`src/rtl/pipeline_hazard_unit_pkg.sv`:
```
// pipeline_hazard_unit_pkg: forward codes, FSM encoding and field widths shared by the hazard unit.
package pipeline_hazard_unit_pkg;
   localparam int FWD_W = 2;
   localparam int CNT_W = 4;
   localparam logic [FWD_W-1:0] FWD_REG      = 2'd0;
   localparam logic [FWD_W-1:0] FWD_EXE      = 2'd1;
   localparam logic [FWD_W-1:0] FWD_MEM_ALU  = 2'd2;
   localparam logic [FWD_W-1:0] FWD_MEM_LOAD = 2'd3;
   typedef enum logic {ST_RUN = 1'b0, ST_MEM_WAIT = 1'b1} state_t;
   // A load still in EXE has no data yet, so an EXE match on a load selects the regfile
   function automatic logic [FWD_W-1:0] fwd_sel(input logic m_exe, ld_exe, m_mem, ld_mem);
      return m_exe ? (ld_exe ? FWD_REG : FWD_EXE) : m_mem ? (ld_mem ? FWD_MEM_LOAD : FWD_MEM_ALU) : FWD_REG;
   endfunction
endpackage

```
`src/rtl/pipeline_hazard_unit_src_cmp.sv`:
```
// hazard_src_cmp: compares one ID source register against the EXE and MEM destination trackers.
module hazard_src_cmp
   import pipeline_hazard_unit_pkg::*;
#(
   parameter int ADDR_W = 5
) (
   input  logic [ADDR_W-1:0] addr,
   input  logic              used,
   input  logic              exe_v,
   input  logic              exe_wen,
   input  logic [ADDR_W-1:0] exe_waddr,
   input  logic              mem_v,
   input  logic              mem_wen,
   input  logic [ADDR_W-1:0] mem_waddr,
   input  logic              mem_load,
   output logic              match_exe,
   output logic              match_mem,
   output logic              mem_is_load
);
   logic live;
   assign live = used && addr != '0;
   assign match_exe = live && exe_v && exe_wen && exe_waddr == addr;
   assign match_mem = live && mem_v && mem_wen && mem_waddr == addr;
   assign mem_is_load = match_mem && mem_load;
endmodule

```
`src/rtl/pipeline_hazard_unit.sv`:
```
// pipeline_hazard_unit: stall/flush/forward control for a 5-stage MIPS pipeline with multi-cycle loads.
// Define HAZARD_STATS_EN to add saturating stall/flush/wait event counters.
module pipeline_hazard_unit
   import pipeline_hazard_unit_pkg::*;
#(
   parameter int ADDR_W     = 5,
   parameter int LOAD_LAT   = 1,
   parameter int DELAY_SLOT = 0
) (
   input  logic              clk,
   input  logic              rst,
   input  logic              cpu_en,
   input  logic              id_valid,
   input  logic [ADDR_W-1:0] id_rs_addr,
   input  logic [ADDR_W-1:0] id_rt_addr,
   input  logic              id_rs_used,
   input  logic              id_rt_used,
   input  logic              id_wen,
   input  logic [ADDR_W-1:0] id_waddr,
   input  logic              id_is_load,
   input  logic              id_is_store,
   input  logic              id_is_branch,
   input  logic              branch_taken,
   output logic              if_en,
   output logic              id_en,
   output logic              exe_en,
   output logic              mem_en,
   output logic              wb_en,
   output logic              if_rst,
   output logic              id_rst,
   output logic              exe_rst,
   output logic              mem_rst,
   output logic              wb_rst,
   output logic [FWD_W-1:0]  fwd_rs,
   output logic [FWD_W-1:0]  fwd_rt,
   output logic              fwd_mem
`ifdef HAZARD_STATS_EN
   ,
   output logic [31:0]       stall_cycles,
   output logic [31:0]       flush_count,
   output logic [31:0]       wait_cycles
`endif
);
   state_t            state;
   logic [CNT_W-1:0]  cnt;
   logic              exe_v, exe_wen, exe_load, mem_v, mem_wen, mem_load;
   logic [ADDR_W-1:0] exe_waddr, mem_waddr;
   logic              rs_exe, rs_mem, rs_mem_ld, rt_exe, rt_mem, rt_mem_ld;
   logic              waiting, stall, flush, take;
   logic [4:0]        en, clr;

   hazard_src_cmp #(.ADDR_W(ADDR_W)) u_rs (
      .addr(id_rs_addr), .used(id_rs_used),
      .exe_v(exe_v), .exe_wen(exe_wen), .exe_waddr(exe_waddr),
      .mem_v(mem_v), .mem_wen(mem_wen), .mem_waddr(mem_waddr), .mem_load(mem_load),
      .match_exe(rs_exe), .match_mem(rs_mem), .mem_is_load(rs_mem_ld)
   );

   hazard_src_cmp #(.ADDR_W(ADDR_W)) u_rt (
      .addr(id_rt_addr), .used(id_rt_used),
      .exe_v(exe_v), .exe_wen(exe_wen), .exe_waddr(exe_waddr),
      .mem_v(mem_v), .mem_wen(mem_wen), .mem_waddr(mem_waddr), .mem_load(mem_load),
      .match_exe(rt_exe), .match_mem(rt_mem), .mem_is_load(rt_mem_ld)
   );

   assign waiting = state == ST_MEM_WAIT;
   // Store data on rt can be picked up from MEM/WB one cycle later, so that case never stalls
   assign stall = id_is_branch ? (rs_exe || rs_mem || rt_exe || rt_mem)
                               : exe_load && (rs_exe || (rt_exe && !id_is_store));
   assign flush = branch_taken && !stall && DELAY_SLOT == 0;
   assign take = id_valid && !stall;

   assign en  = (rst || !cpu_en) ? 5'b00000 : waiting ? 5'b00001 : stall ? 5'b00111 : 5'b11111;
   assign clr = rst ? 5'b11111 : !cpu_en ? 5'b00000 : waiting ? 5'b00001 :
                stall ? 5'b00100 : flush ? 5'b01000 : 5'b00000;
   assign {if_en, id_en, exe_en, mem_en, wb_en} = en;
   assign {if_rst, id_rst, exe_rst, mem_rst, wb_rst} = clr;

   assign fwd_rs  = (rst || id_is_branch) ? FWD_REG : fwd_sel(rs_exe, exe_load, rs_mem, rs_mem_ld);
   assign fwd_rt  = (rst || id_is_branch) ? FWD_REG : fwd_sel(rt_exe, exe_load, rt_mem, rt_mem_ld);
   assign fwd_mem = !rst && !id_is_branch && id_is_store && rt_exe && exe_load && !rs_exe;

   always_ff @(posedge clk) begin
      if (rst) begin
         state     <= ST_RUN;
         cnt       <= '0;
         {exe_v, exe_wen, exe_load, mem_v, mem_wen, mem_load} <= '0;
         exe_waddr <= '0;
         mem_waddr <= '0;
      end else if (cpu_en) begin
         if (waiting) begin
            if (cnt == '0) state <= ST_RUN;
            else cnt <= cnt - 1'b1;
         end else begin
            {mem_v, mem_wen, mem_load} <= {exe_v, exe_wen, exe_load};
            mem_waddr <= exe_waddr;
            exe_v     <= take;
            exe_wen   <= take && id_wen;
            exe_load  <= take && id_is_load;
            exe_waddr <= take ? id_waddr : '0;
            if (mem_v && mem_load && LOAD_LAT > 1) begin
               state <= ST_MEM_WAIT;
               cnt   <= CNT_W'(LOAD_LAT - 2);
            end
         end
      end
   end

`ifdef HAZARD_STATS_EN
   always_ff @(posedge clk) begin
      if (rst) begin
         stall_cycles <= '0;
         flush_count  <= '0;
         wait_cycles  <= '0;
      end else if (cpu_en) begin
         if (!waiting && stall && stall_cycles != '1) stall_cycles <= stall_cycles + 1'b1;
         if (!waiting && flush && flush_count != '1) flush_count <= flush_count + 1'b1;
         if (waiting && wait_cycles != '1) wait_cycles <= wait_cycles + 1'b1;
      end
   end
`endif
endmodule

```
`config.mk`:
```
export PLATFORM = asap7
export DESIGN_NAME = pipeline_hazard_unit
export DESIGN_NICKNAME = d
export VERILOG_FILES = /design/src/rtl/pipeline_hazard_unit_pkg.sv /design/src/rtl/pipeline_hazard_unit_src_cmp.sv /design/src/rtl/pipeline_hazard_unit.sv
export SDC_FILE = /design/constraint.sdc
export NUM_CORES = 1
export LEC_CHECK = 0
export BUFFER_PORTS_ARGS = -buffer_cell BUFx2_ASAP7_75t_R
export CAP_MARGIN = 40
export CORE_MARGIN = 1
export CORE_UTILIZATION = 40
export CORNER = BC
export DETAILED_ROUTE_END_ITERATION = 10
export HOLD_SLACK_MARGIN = 12.0
export SETUP_SLACK_MARGIN = 5.0
export SLEW_MARGIN = 10
export SYNTH_ARGS = -nofsm -noshare
export SYNTH_HDL_FRONTEND = slang
export SYNTH_SLANG_ARGS = --single-unit
```
`constraint.sdc`:
```
# times in ps, capacitances in fF
create_clock -name clk -period 300 [get_ports clk]
set_clock_uncertainty 15 [all_clocks]
set_input_delay 15 -clock clk [delete_from_list [all_inputs] [get_ports clk]]
set_output_delay 15 -clock clk [all_outputs]
set_load 5 [all_outputs]
```
======== Word-level counts from Yosys, hierarchy flattened ========
Index checks and enable logic that the tools add are counted.
word-level totals
  register bits ........................... 21
  logic and storage cells ................. 82
  output and inout port bits .............. 15
cells by class
  reductions and logical operators ........ 44
  muxes and demuxes ....................... 21
  equal/unequal tests ..................... 4
  bitwise logic cells ..................... 2
  add/sub/neg operators ................... 1
operators by type and width
  cell                                               count
  logical AND 1 bit                                  27
  2-to-1 mux 5 bit                                   5
  == test 5 bit                                      4
  2-to-1 mux 4 bit                                   4
  2-to-1 mux 2 bit                                   6
  nonzero test 5 bit                                 2
  logical NOT 1 bit                                  6
  logical OR 1 bit                                   6
  2-to-1 mux 1 bit                                   6
  logical NOT 4 bit                                  1
  subtractor 4 x 1 -> 4 bit (second input constant)  1
  AND reduction 3 bit                                1
  inverter 1 bit                                     2
  AND reduction 2 bit                                1

======== Longest topological paths before layout ========
Gate-level depths: netlist (run 1).
  depth after elaboration ................. 16
  gate-level depth with buffers ........... 7

======== Hierarchy ========
Synthesis (run 1) repeated with hierarchy kept, for this count alone.
second synthesis, totals
  cells, all modules ...................... 157
  area, all modules ....................... 20.427 sq um
by module, submodules not included
  module                times used  seq. area each (sq um)  area each (sq um)  cells each
  pipeline_hazard_unit  1           6.124                   14.886             117
  hazard_src_cmp        2           0.000                   2.770              20

======== Worst setup path before layout (run 1) ========
Ideal clock, no wire load.
  kind .................................... reg2out
  start point ............................. reg exe_waddr[4]
  end point ............................... out if_en
  setup slack ............................. 53.9 ps
  arrival ................................. 216.1 ps
  stages on the path, launching flop included .. 8
  path buffers ............................ 1
  cell sequence ........................... DFFHQNx1 > XNOR2x1 > OR4x1 > OR5x2 > AO21x1 > AO21x1 > AND2x2 > BUFx2
between the ends
  longest elaborated chain between the ends .. 9
RTL lines
  item                                                          line                                                    RTL
  start, declared                                               pipeline_hazard_unit.sv:47                              logic [ADDR_W-1:0] exe_waddr, mem_waddr;
  start signal, assigned                                        pipeline_hazard_unit.sv:100                             exe_waddr <= take ? id_waddr : '0;
  == test 5 bit                                                 pipeline_hazard_unit_src_cmp.sv:22                      assign match_exe = live && exe_v && exe_wen && exe_waddr == addr;
  logical AND 1 bit                                             pipeline_hazard_unit_src_cmp.sv:22
  logical AND 1 bit / logical OR 1 bit (equally long branches)  pipeline_hazard_unit.sv:69, pipeline_hazard_unit.sv:68
  logical OR 1 bit (on tied branches)                           pipeline_hazard_unit.sv:69, pipeline_hazard_unit.sv:68
  logical AND 1 bit / logical OR 1 bit (equally long branches)  pipeline_hazard_unit.sv:69, pipeline_hazard_unit.sv:68
  2-to-1 mux 1 bit (*)                                          pipeline_hazard_unit.sv:68                              assign stall = id_is_branch ? (rs_exe || rs_mem || rt_exe || rt_mem)
  2-to-1 mux 5 bit (*) (3 in a row)                             pipeline_hazard_unit.sv:73                              assign en = (rst || !cpu_en) ? 5'b00000 : waiting ? 5'b00001 : stall ? 5'b00111 : 5'b11111;
  end, declared                                                 pipeline_hazard_unit.sv:24                              output logic if_en,
Mark *: on every way between the ends. The rest lies on a longest branch, timed or not.

======== Final worst setup path (run 1) ========
  start point ............................. reg exe_waddr[4]
  end point ............................... out id_en
between the ends
  longest elaborated chain between the ends .. 9
RTL lines
  item                                                          line                                                    RTL
  == test 5 bit                                                 pipeline_hazard_unit_src_cmp.sv:22
  logical AND 1 bit                                             pipeline_hazard_unit_src_cmp.sv:22
  logical AND 1 bit / logical OR 1 bit (equally long branches)  pipeline_hazard_unit.sv:69, pipeline_hazard_unit.sv:68
  logical OR 1 bit (on tied branches)                           pipeline_hazard_unit.sv:69, pipeline_hazard_unit.sv:68
  logical AND 1 bit / logical OR 1 bit (equally long branches)  pipeline_hazard_unit.sv:69, pipeline_hazard_unit.sv:68
  2-to-1 mux 1 bit (*)                                          pipeline_hazard_unit.sv:68
  2-to-1 mux 5 bit (*) (3 in a row)                             pipeline_hazard_unit.sv:73
  end, declared                                                 pipeline_hazard_unit.sv:25                              output logic id_en,
Marked as above.

==> flow_summary_export.csv, run 1 <==
group,metric,value,unit
drt,route.detailed.drc,0,
clock_tree,cts_root_buffer,"BUFx2",
setup_path,crit_fanout,6,
setup_path,crit_required,270,ps
min_path,worstHoldPathType,"input pin to flip-flop",
sta,clock.fmax,3.497,GHz
outcome,status,"complete, no violations",
grt,m2_usage,14.52,%
run,cap_violations,0,
logic_synthesis,synth-seq-area-share,30.63,%
sta,min_period_over_period,95.33,%
sta,rsz0062_at_grt,"no",
logic_synthesis,yosysTopAreaCell,"DFFHQNx1",
cells_and_area,final_nets,258,
pwr,power_leakage,16.48,nW
logic_synthesis,ys_seq_elements,21,
cells_and_area,synthToLayoutAreaGrowth,33.19,%
grt,grt_pass1_wl,674,µm
clock_tree,h-tree-depth,1,
cells_and_area,seqCellArea,6.124,µm²
logic_synthesis,syn_inst,160,
logic_synthesis,synth_top_area_share,30.63,%
sta,finalSetupViolations,0,
placement,hpwl,316.6,µm
placement,place_congestion,0.5514,
clock_tree,clkTransAtPathRegs,25,ps
logic_synthesis,netlist_area,19.99,µm²
drt,wl_per_cell,1.456,µm
drt,via_per_inst,6.082,
floorplanning,die_w,9.069,µm
setup_path,end_kind,"primary output",
cells_and_area,diodes,0,
clock_tree,cts.sinks,21,
cells_and_area,drive_gt1_share,50.22,%
setup_path,cp.arrival,256,ps
pwr,vdd_drop_max,0.002113,V
cells_and_area,finish.utilization,56.18,%
drt,wl,409,µm
cells_and_area,fillCellCount,263,
grt,m4_usage,1.861,%
logic_synthesis,synthFlopType,"DFFHQNx1",
pwr,powerDensity,8689,nW/µm²
setup_path,cp-start-kind,"flip-flop",
logic_synthesis,avgSynthCellArea,0.1249,µm²
sta,tightest_slew,153.9,ps
cells_and_area,final_cell_mix,"BUFx2, DFFHQNx1, INVx1",
grt,busiest_layer,"M2",
grt,grt_pass1_vias,1617,
placement,io_buffers,40,
clock_tree,cts_buffers,3,
sta,period_needed,286.0,ps
cells_and_area,fin_area,26.62,µm²
clock_tree,cts-resized-gates,0,
pwr,finalPower,0.2313,mW
cells_and_area,final_common_cell,"BUFx2",
logic_synthesis,ys_warn_count,1,
floorplanning,io_pins,41,
drt,drt-initial-drc-count,32,
logic_synthesis,synthArstFlopShare,0,%
sta,slew_headroom,51.89,%
sta,hold_viol,0,
grt,grt_start_max_net_pins,28,
cells_and_area,multi_input_area,12.35,µm²
sta,fin_tns_setup,0,ps
floorplanning,die_area,82.25,µm²
floorplanning,start_util,42.18,%
setup_path,crit_type,"flip-flop to primary output",
grt,gr-usage-all-layers,6.369,%
floorplanning,row_count,25,
floorplanning,coreArea,47.39,µm²
clock_tree,clock_latency,34,ps
clock_tree,cts_tree,"built",
drt,first_pass_iters,2,
sta,drv_slew,0,
drt,ant_nets,0,
grt,m3_usage,12.05,%
clock_tree,cts_buffer_depth,2,
placement,placed_cell_area,23.63,µm²
logic_synthesis,synth_nets,186,
logic_synthesis,ys_types,30,
floorplanning,die_h,9.069,µm
logic_synthesis,synthTopCellsByArea,"DFFHQNx1, NAND2x1, XNOR2x2",
grt,overflow,0,
drt,via_count,1709,
-- repair_timing --
action                                  in CTS  in global routing
endpoints found under the setup margin       0                  0
setup buffers                                0                  0
hold endpoints to repair                    12                  0
hold buffers                                37                  0
-- registers in the layout, summed over array words and instances, names as in the netlist --
signal	cells
cnt	4
exe_load	1
exe_v	1
exe_waddr	5
exe_wen	1
mem_load	1
mem_v	1
mem_waddr	5
mem_wen	1
state	1
-- worst paths after layout --
path | from | endpoint | slack (ps) | cells after the start
setup reg to reg | exe_waddr[4]$_SDFFE_PP0P_ | exe_load$_SDFFE_PP0P_ | 57 | 7
hold reg to reg | cnt[2]$_SDFFE_PP0P_ | cnt[3]$_SDFFE_PP0P_ | 35 | 2
setup / recovery | exe_waddr[4]$_SDFFE_PP0P_ | id_en | 14 | 7
hold / removal | cpu_en | state$_SDFFE_PP0P_ | 20 | 5
-- synth_stat cells, drive strengths merged, types with 2 or more instances --
cell    instances
DFFHQN         21
INV            18
NAND2          15
AND3           14
XNOR2          12
BUF            10
OA211           9
AO21            8
AND2            7
AO32            7
NOR2            5
OR3             5
OR4             4
OR5             4
XOR2            4
OA21            3
AND4            2
AO22            2
NOR3            2
-- stage by stage --
stage	hold slack (ps)	worst slack (ps)	std cells
5_1_grt	20.49	5.460	281
3_5_place_dp	19.53	54.69	240
3_3_place_gp	19.44	56.65	240
6_report	19.99	14.00	281
2_1_floorplan	11.58	53.93	160
4_1_cts	18.57	13.58	281
-- power breakdown --
part           internal (mW)  switching [mW]  leakage, nW  total, mW
Combinational         0.0367          0.0295         12.9     0.0662
Sequential             0.110         0.00579         3.42      0.116
Clock                 0.0179          0.0313        0.174     0.0492
-- metal layers --
metal | vias to the layer above | routed length, µm
M7 | - | 0
M6 | 0 | 0
M5 | 0 | 23
M4 | 26 | 40
M3 | 103 | 178
M2 | 881 | 166
M1 | 699 | -
-- layout make-up --
type / instances / share of cell area, %
Tap cell: 50 / 5.476
Inverter: 18 / 2.957
Multi-Input combinational cell: 111 / 46.39
Timing Repair Buffer: 77 / 21.08
Clock buffer: 4 / 1.095
Sequential cell: 21 / 23.00
-- cells by family after synthesis --
| family | after synthesis | share of synthesized area, % |
|---|---|---|
| xor+xnor | 16 | 13.13 |
| flops | 21 | 30.63 |
| compound gates | 35 | 20.42 |
| simple gates | 60 | 28.23 |
| buf+inv | 28 | 7.586 |
-- worst max-delay path: stages (launching register included) --
cell,delay [ps]
DFFHQNx1,49
XNOR2x1,19
OR4x1,26
OR5x2,46
AO21x1,22
AO21x1,20
AND2x2,18
BUFx2,19
No activity file was read; power rests on OpenSTA's default activity.
==> run 2, diff against run 1 <==
--- a/config.mk
+++ b/config.mk
@@ -12,6 +12,7 @@
 export CORNER = BC
 export DETAILED_ROUTE_END_ITERATION = 10
 export HOLD_SLACK_MARGIN = 12.0
+export PLACE_DENSITY_LB_ADDON = 0.15
 export SETUP_SLACK_MARGIN = 5.0
 export SLEW_MARGIN = 10
 export SYNTH_ARGS = -nofsm -noshare
==> run 2 against run 1 <==
Compared with the run above:
- die area unchanged
- count of clock-buffer cells in the layout unchanged
- first-iteration DRC count decreased by 25%
- non-clock buffer count decreased by 1
- critical path type unchanged
- highest routed layer unchanged
- worst setup slack worse by 0.82 ps
- sequential share of layout area grew 0.063 points
- largest power group unchanged
==> flow_summary_export.csv, run 2 (synthesis results as in run 1) <==
group,metric,value,unit
min_path,worstHoldPathType,"input pin to flip-flop",
floorplanning,io_pins,41,
drt,wl,409,µm
sta,finalSetupViolations,0,
sta,fin_tns_setup,0,ps
pwr,finalPower,0.2314,mW
sta,rsz0062_at_grt,"no",
pwr,power_leakage,16.41,nW
sta,min_period_over_period,95.61,%
clock_tree,cts_buffer_depth,2,
setup_path,end_kind,"primary output",
cells_and_area,finish.utilization,56.03,%
placement,hpwl,321.4,µm
clock_tree,cts_buffers,3,
sta,hold_viol,0,
placement,io_buffers,40,
floorplanning,start_util,42.18,%
pwr,powerDensity,8716,nW/µm²
setup_path,crit_type,"flip-flop to primary output",
clock_tree,h-tree-depth,1,
cells_and_area,multi_input_area,12.35,µm²
grt,grt_start_max_net_pins,28,
setup_path,crit_required,270,ps
floorplanning,die_w,9.069,µm
outcome,status,"complete, no violations",
clock_tree,cts.sinks,21,
sta,hold_ws,13.39,ps
clock_tree,cts-resized-gates,0,
setup_path,crit_fanout,6,
floorplanning,coreArea,47.39,µm²
clock_tree,clkTransAtPathRegs,25,ps
setup_path,cp.arrival,257,ps
drt,wl_per_cell,1.461,µm
cells_and_area,biggestRegsByFlops,"exe_waddr: 5 flops, mem_waddr: 5 flops, cnt: 4 flops",
sta,slew_headroom,52.68,%
drt,route.detailed.drc,0,
cells_and_area,final_common_cell,"BUFx2",
cells_and_area,drive_gt1_share,50.00,%
cells_and_area,final_nets,257,
cells_and_area,fillCellCount,262,
grt,grt_pass1_vias,1627,
drt,ant_nets,0,
setup_path,cp-start-kind,"flip-flop",
run,cap_violations,0,
drt,via_count,1688,
placement,dp.cells,240,
drt,first_pass_iters,2,
clock_tree,cts_root_buffer,"BUFx2",
clock_tree,clock_latency,34,ps
sta,period_needed,286.8,ps
cells_and_area,final_cell_mix,"BUFx2, DFFHQNx1, INVx1",
grt,grt_pass1_wl,680,µm
sta,tightest_slew,151.4,ps
cells_and_area,final_cells,280,
sta,drv_slew,0,
drt,drt-initial-drc-count,24,
drt,via_per_inst,6.029,
grt,overflow,0,
cells_and_area,synthToLayoutAreaGrowth,32.82,%
floorplanning,die_area,82.25,µm²
floorplanning,row_count,25,
grt,gr-usage-all-layers,6.431,%
pwr,vdd_drop_max,0.001898,V
clock_tree,cts_tree,"built",
sta,clock.fmax,3.487,GHz
cells_and_area,seqCellArea,6.124,µm²
floorplanning,die_h,9.069,µm
cells_and_area,diodes,0,
placement,place_congestion,0.5526,
[run 2: cell types whose count changed in the layout (fill, tap and decap cells not counted)]
cell / change
BUFx2: -1
[run 2: routing by layer]
layer,global-route usage [%],part of all wire [%],wire (µm)
M7,0,0,0
M6,0,0,0
M5,2.543,4.6,19
M4,1.551,8.8,36
M3,12.53,47,191
M2,14.60,39,161
[run 2: critical path, stage by stage (launching register included)]
cell and delay, ps:
DFFHQNx1 49, XNOR2x1 19, OR4x1 27, OR5x2 47, AO21x1 22, AO21x1 20, AND2x2 18, BUFx2 19
[run 2: report_power, final]
group | internal [mW] | switching (mW) | total, mW
clock | 0.0179 | 0.0314 | 0.0492
combinational | 0.0367 | 0.0294 | 0.0661
sequential | 0.110 | 0.00590 | 0.116
[run 2: path summary, 6_finish.rpt]
path                                           startpoint              endpoint  slack, ps  cells past startpoint
worst max-delay path            exe_waddr[4]$_SDFFE_PP0P_                 if_en         13                      7
worst min-delay path                               cpu_en   cnt[0]$_SDFFE_PP0P_         13                      5
worst max register to register  exe_waddr[4]$_SDFFE_PP0P_  exe_wen$_SDFFE_PP0P_         55                      7
worst min register to register        cnt[2]$_SDFFE_PP0P_   cnt[3]$_SDFFE_PP0P_         35                      2
[run 2: repair_timing]
item | in CTS | in global routing
endpoints found under the hold margin | 12 | 0
setup buffers | 0 | 0
hold buffers | 36 | 0
[run 2: layout make-up]
cell class | count | share of cell area [%]
multi-input combinational | 111 | 46.51
sequential | 21 | 23.06
timing repair buffer | 76 | 20.87
tap | 50 | 5.491
inverter | 18 | 2.965
clock buffer | 4 | 1.098
[run 2: through the flow]
stage | instance area (µm²) | setup slack [ps]
after floorplan | 19.99 | 53.93
after detailed placement | 23.63 | 54.51
final | 26.55 | 13.18
after CTS | 26.55 | 13.14
after global placement | 23.63 | 56.98
after global routing | 26.55 | 7.284
==> run 3, diff against run 2 <==
==> constraint.sdc (replaced) <==
# times in ps, capacitances in fF
create_clock -name clk -period 370 [get_ports clk]
set_clock_uncertainty 15 [all_clocks]
set_input_delay 18.5 -clock clk [delete_from_list [all_inputs] [get_ports clk]]
set_output_delay 18.5 -clock clk [all_outputs]
set_load 5 [all_outputs]
==> run 3 against run 2 <==
Compared with the run above:
- total power fell by 19%
- sequential cell count did not move
- hold slack improved by 2.5 ps
- first-iteration DRC count down 13%
- design area decreased by 1.6%
- wire length decreased by 3.2%
- worst setup slack improved by 66 ps
- final cell count fell by 2.1%
- die area unchanged
- via count fell by 2.4%
- largest cell class unchanged
- largest power group unchanged
==> flow_summary_export.csv, run 3 (synthesis results as in run 1) <==
group,metric,value,unit
clock_tree,cts_buffers,3,
run,cap_violations,0,
pwr,p_switching,0.05385,mW
cells_and_area,final_common_cell,"BUFx2",
placement,place_congestion,0.5527,
drt,route.detailed.drc,0,
outcome,status,"complete, no violations",
clock_tree,clkTransAtPathRegs,25,ps
sta,fin_tns_setup,0,ps
floorplanning,die_area,82.25,µm²
setup_path,reg2reg_slack,125,ps
grt,overflow,0,
drt,wl_per_cell,1.445,µm
sta,hold_viol,0,
clock_tree,cts_buffer_depth,2,
placement,dp.cells,240,
pwr,power_leakage,16.08,nW
cells_and_area,diodes,0,
floorplanning,die_h,9.069,µm
grt,grt_pass1_vias,1581,
setup_path,timing.rr.start,"exe_waddr[4]$_SDFFE_PP0P_",
drt,via_per_inst,6.015,
grt,grt_start_max_net_pins,28,
pwr,finalPower,0.1867,mW
setup_path,reg2regPathDepth,7,
floorplanning,row_count,25,
cells_and_area,final_nets,251,
drt,wl,396,µm
sta,slew_headroom,53.03,%
sta,clock.fmax,3.444,GHz
setup_path,cp-start-kind,"flip-flop",
drt,ant_nets,0,
placement,io_buffers,40,
sta,period_needed,290.3,ps
sta,tightest_slew,150.3,ps
floorplanning,die_w,9.069,µm
drt,drt-initial-drc-count,21,
pwr,pwr-share-comb,28.1,%
setup_path,critical_path.endpoint,"id_en",
setup_path,end_kind,"primary output",
clock_tree,cts.sinks,21,
pwr,p_clk_share,21.5,%
floorplanning,coreArea,47.39,µm²
grt,gr-usage-all-layers,6.231,%
setup_path,cp-startpoint,"exe_waddr[4]$_SDFFE_PP0P_",
sta,worst_slack,79.68,ps
pwr,p_int,0.1328,mW
drt,first_pass_iters,4,
sta,min_period_over_period,78.46,%
sta,finalSetupViolations,0,
pwr,switching_share,28.85,%
clock_tree,post-cts-setup-buffer-count,0,
setup_path,r2r_end,"exe_wen$_SDFFE_PP0P_",
pwr,powerDensity,7148,nW/µm²
placement,dp_slack,121.5,ps
pwr,vdd_drop_max,0.001533,V
clock_tree,cts_tree,"built",
cells_and_area,fillCellCount,265,
setup_path,crit_required,337,ps
min_path,worstHoldPathType,"input pin to flip-flop",
cells_and_area,final_cells,274,
floorplanning,io_pins,41,
setup_path,cp.arrival,257,ps
sta,rsz0062_at_grt,"no",
setup_path,crit_fanout,6,
cells_and_area,synthToLayoutAreaGrowth,30.64,%
clock_tree,h-tree-depth,1,
pwr,seqPwrFrac,50.4,%
sta,hold_ws,15.91,ps
clock_tree,clock_latency,34,ps
cells_and_area,drive_gt1_share,48.66,%
cells_and_area,biggestRegsByFlops,"exe_waddr: 5 flops, mem_waddr: 5 flops, cnt: 4 flops",
placement,hpwl,315.4,µm
grt,grt_pass1_wl,662,µm
clock_tree,cts_root_buffer,"BUFx2",
cells_and_area,final_cell_mix,"BUFx2, DFFHQNx1, INVx1",
floorplanning,start_util,42.18,%
setup_path,crit_type,"flip-flop to primary output",
drt,via_count,1648,
sta,drv_slew,0,
min_path,hold_depth,5,
[run 3: changes by cell type in the layout (fill, tap and decap cells not counted)]
cell	delta
BUFx2	-6
[run 3: area by class of cell]
| cell class | instances | area, µm² | area share, % |
|---|---|---|---|
| multi-input combinational | 111 | 12.35 | 47.29 |
| sequential | 21 | 6.124 | 23.45 |
| timing repair buffer | 70 | 5.103 | 19.54 |
| clock buffer | 4 | 0.2916 | 1.117 |
| tap | 50 | 1.458 | 5.583 |
| inverter | 18 | 0.7873 | 3.015 |
[run 3: power groups by stage]
stage	logic, mW	clock network (mW)	registers, mW
floorplan	0.0348	0	0.0968
global placement	0.0462	0	0.0973
detailed placement	0.0463	0	0.0974
CTS	0.0526	0.0407	0.0941
global route	0.0546	0.0425	0.0945
finish	0.0525	0.0401	0.0940
[run 3: repair_timing]
item	CTS	global route
hold endpoints to repair	12	0
hold buffers	30	0
gates resized for setup	0	0
[run 3: critical path: stages (launching register included)]
cell and delay, ps:
DFFHQNx1 49, XNOR2x1 19, OR4x1 27, OR5x2 47, AO21x1 22, AO21x1 20, AND2x2 18, BUFx2 19
[run 3: worst min-delay path by stage]
stage | start | endpoint | slack [ps]
after floorplan | id_waddr[0] | exe_waddr[0]$_SDFFE_PP0P_ | 15
after global placement | rst | cnt[1]$_SDFFE_PP0P_ | 23
after detailed placement | rst | cnt[1]$_SDFFE_PP0P_ | 24
after CTS | cpu_en | cnt[0]$_SDFFE_PP0P_ | 15
after global routing | cpu_en | cnt[0]$_SDFFE_PP0P_ | 16
final | cpu_en | cnt[0]$_SDFFE_PP0P_ | 16
[run 3: metal layers]
metal  wire, µm  vias to the layer above  track usage [%]
M3          175                       75            11.09
M1            -                      685                -
M6            0                        0                0
M7            0                        -                0
M5           23                        0            3.030
M4           30                       25            1.603
M2          166                      863            14.78
[run 3: per-stage QoR]
stage	cell area, µm²	util (%)
finish	26.11	55.11
CTS	26.11	55.11
detailed placement	23.63	49.88
global route	26.11	55.11
floorplan	19.99	-
global placement	23.63	49.88
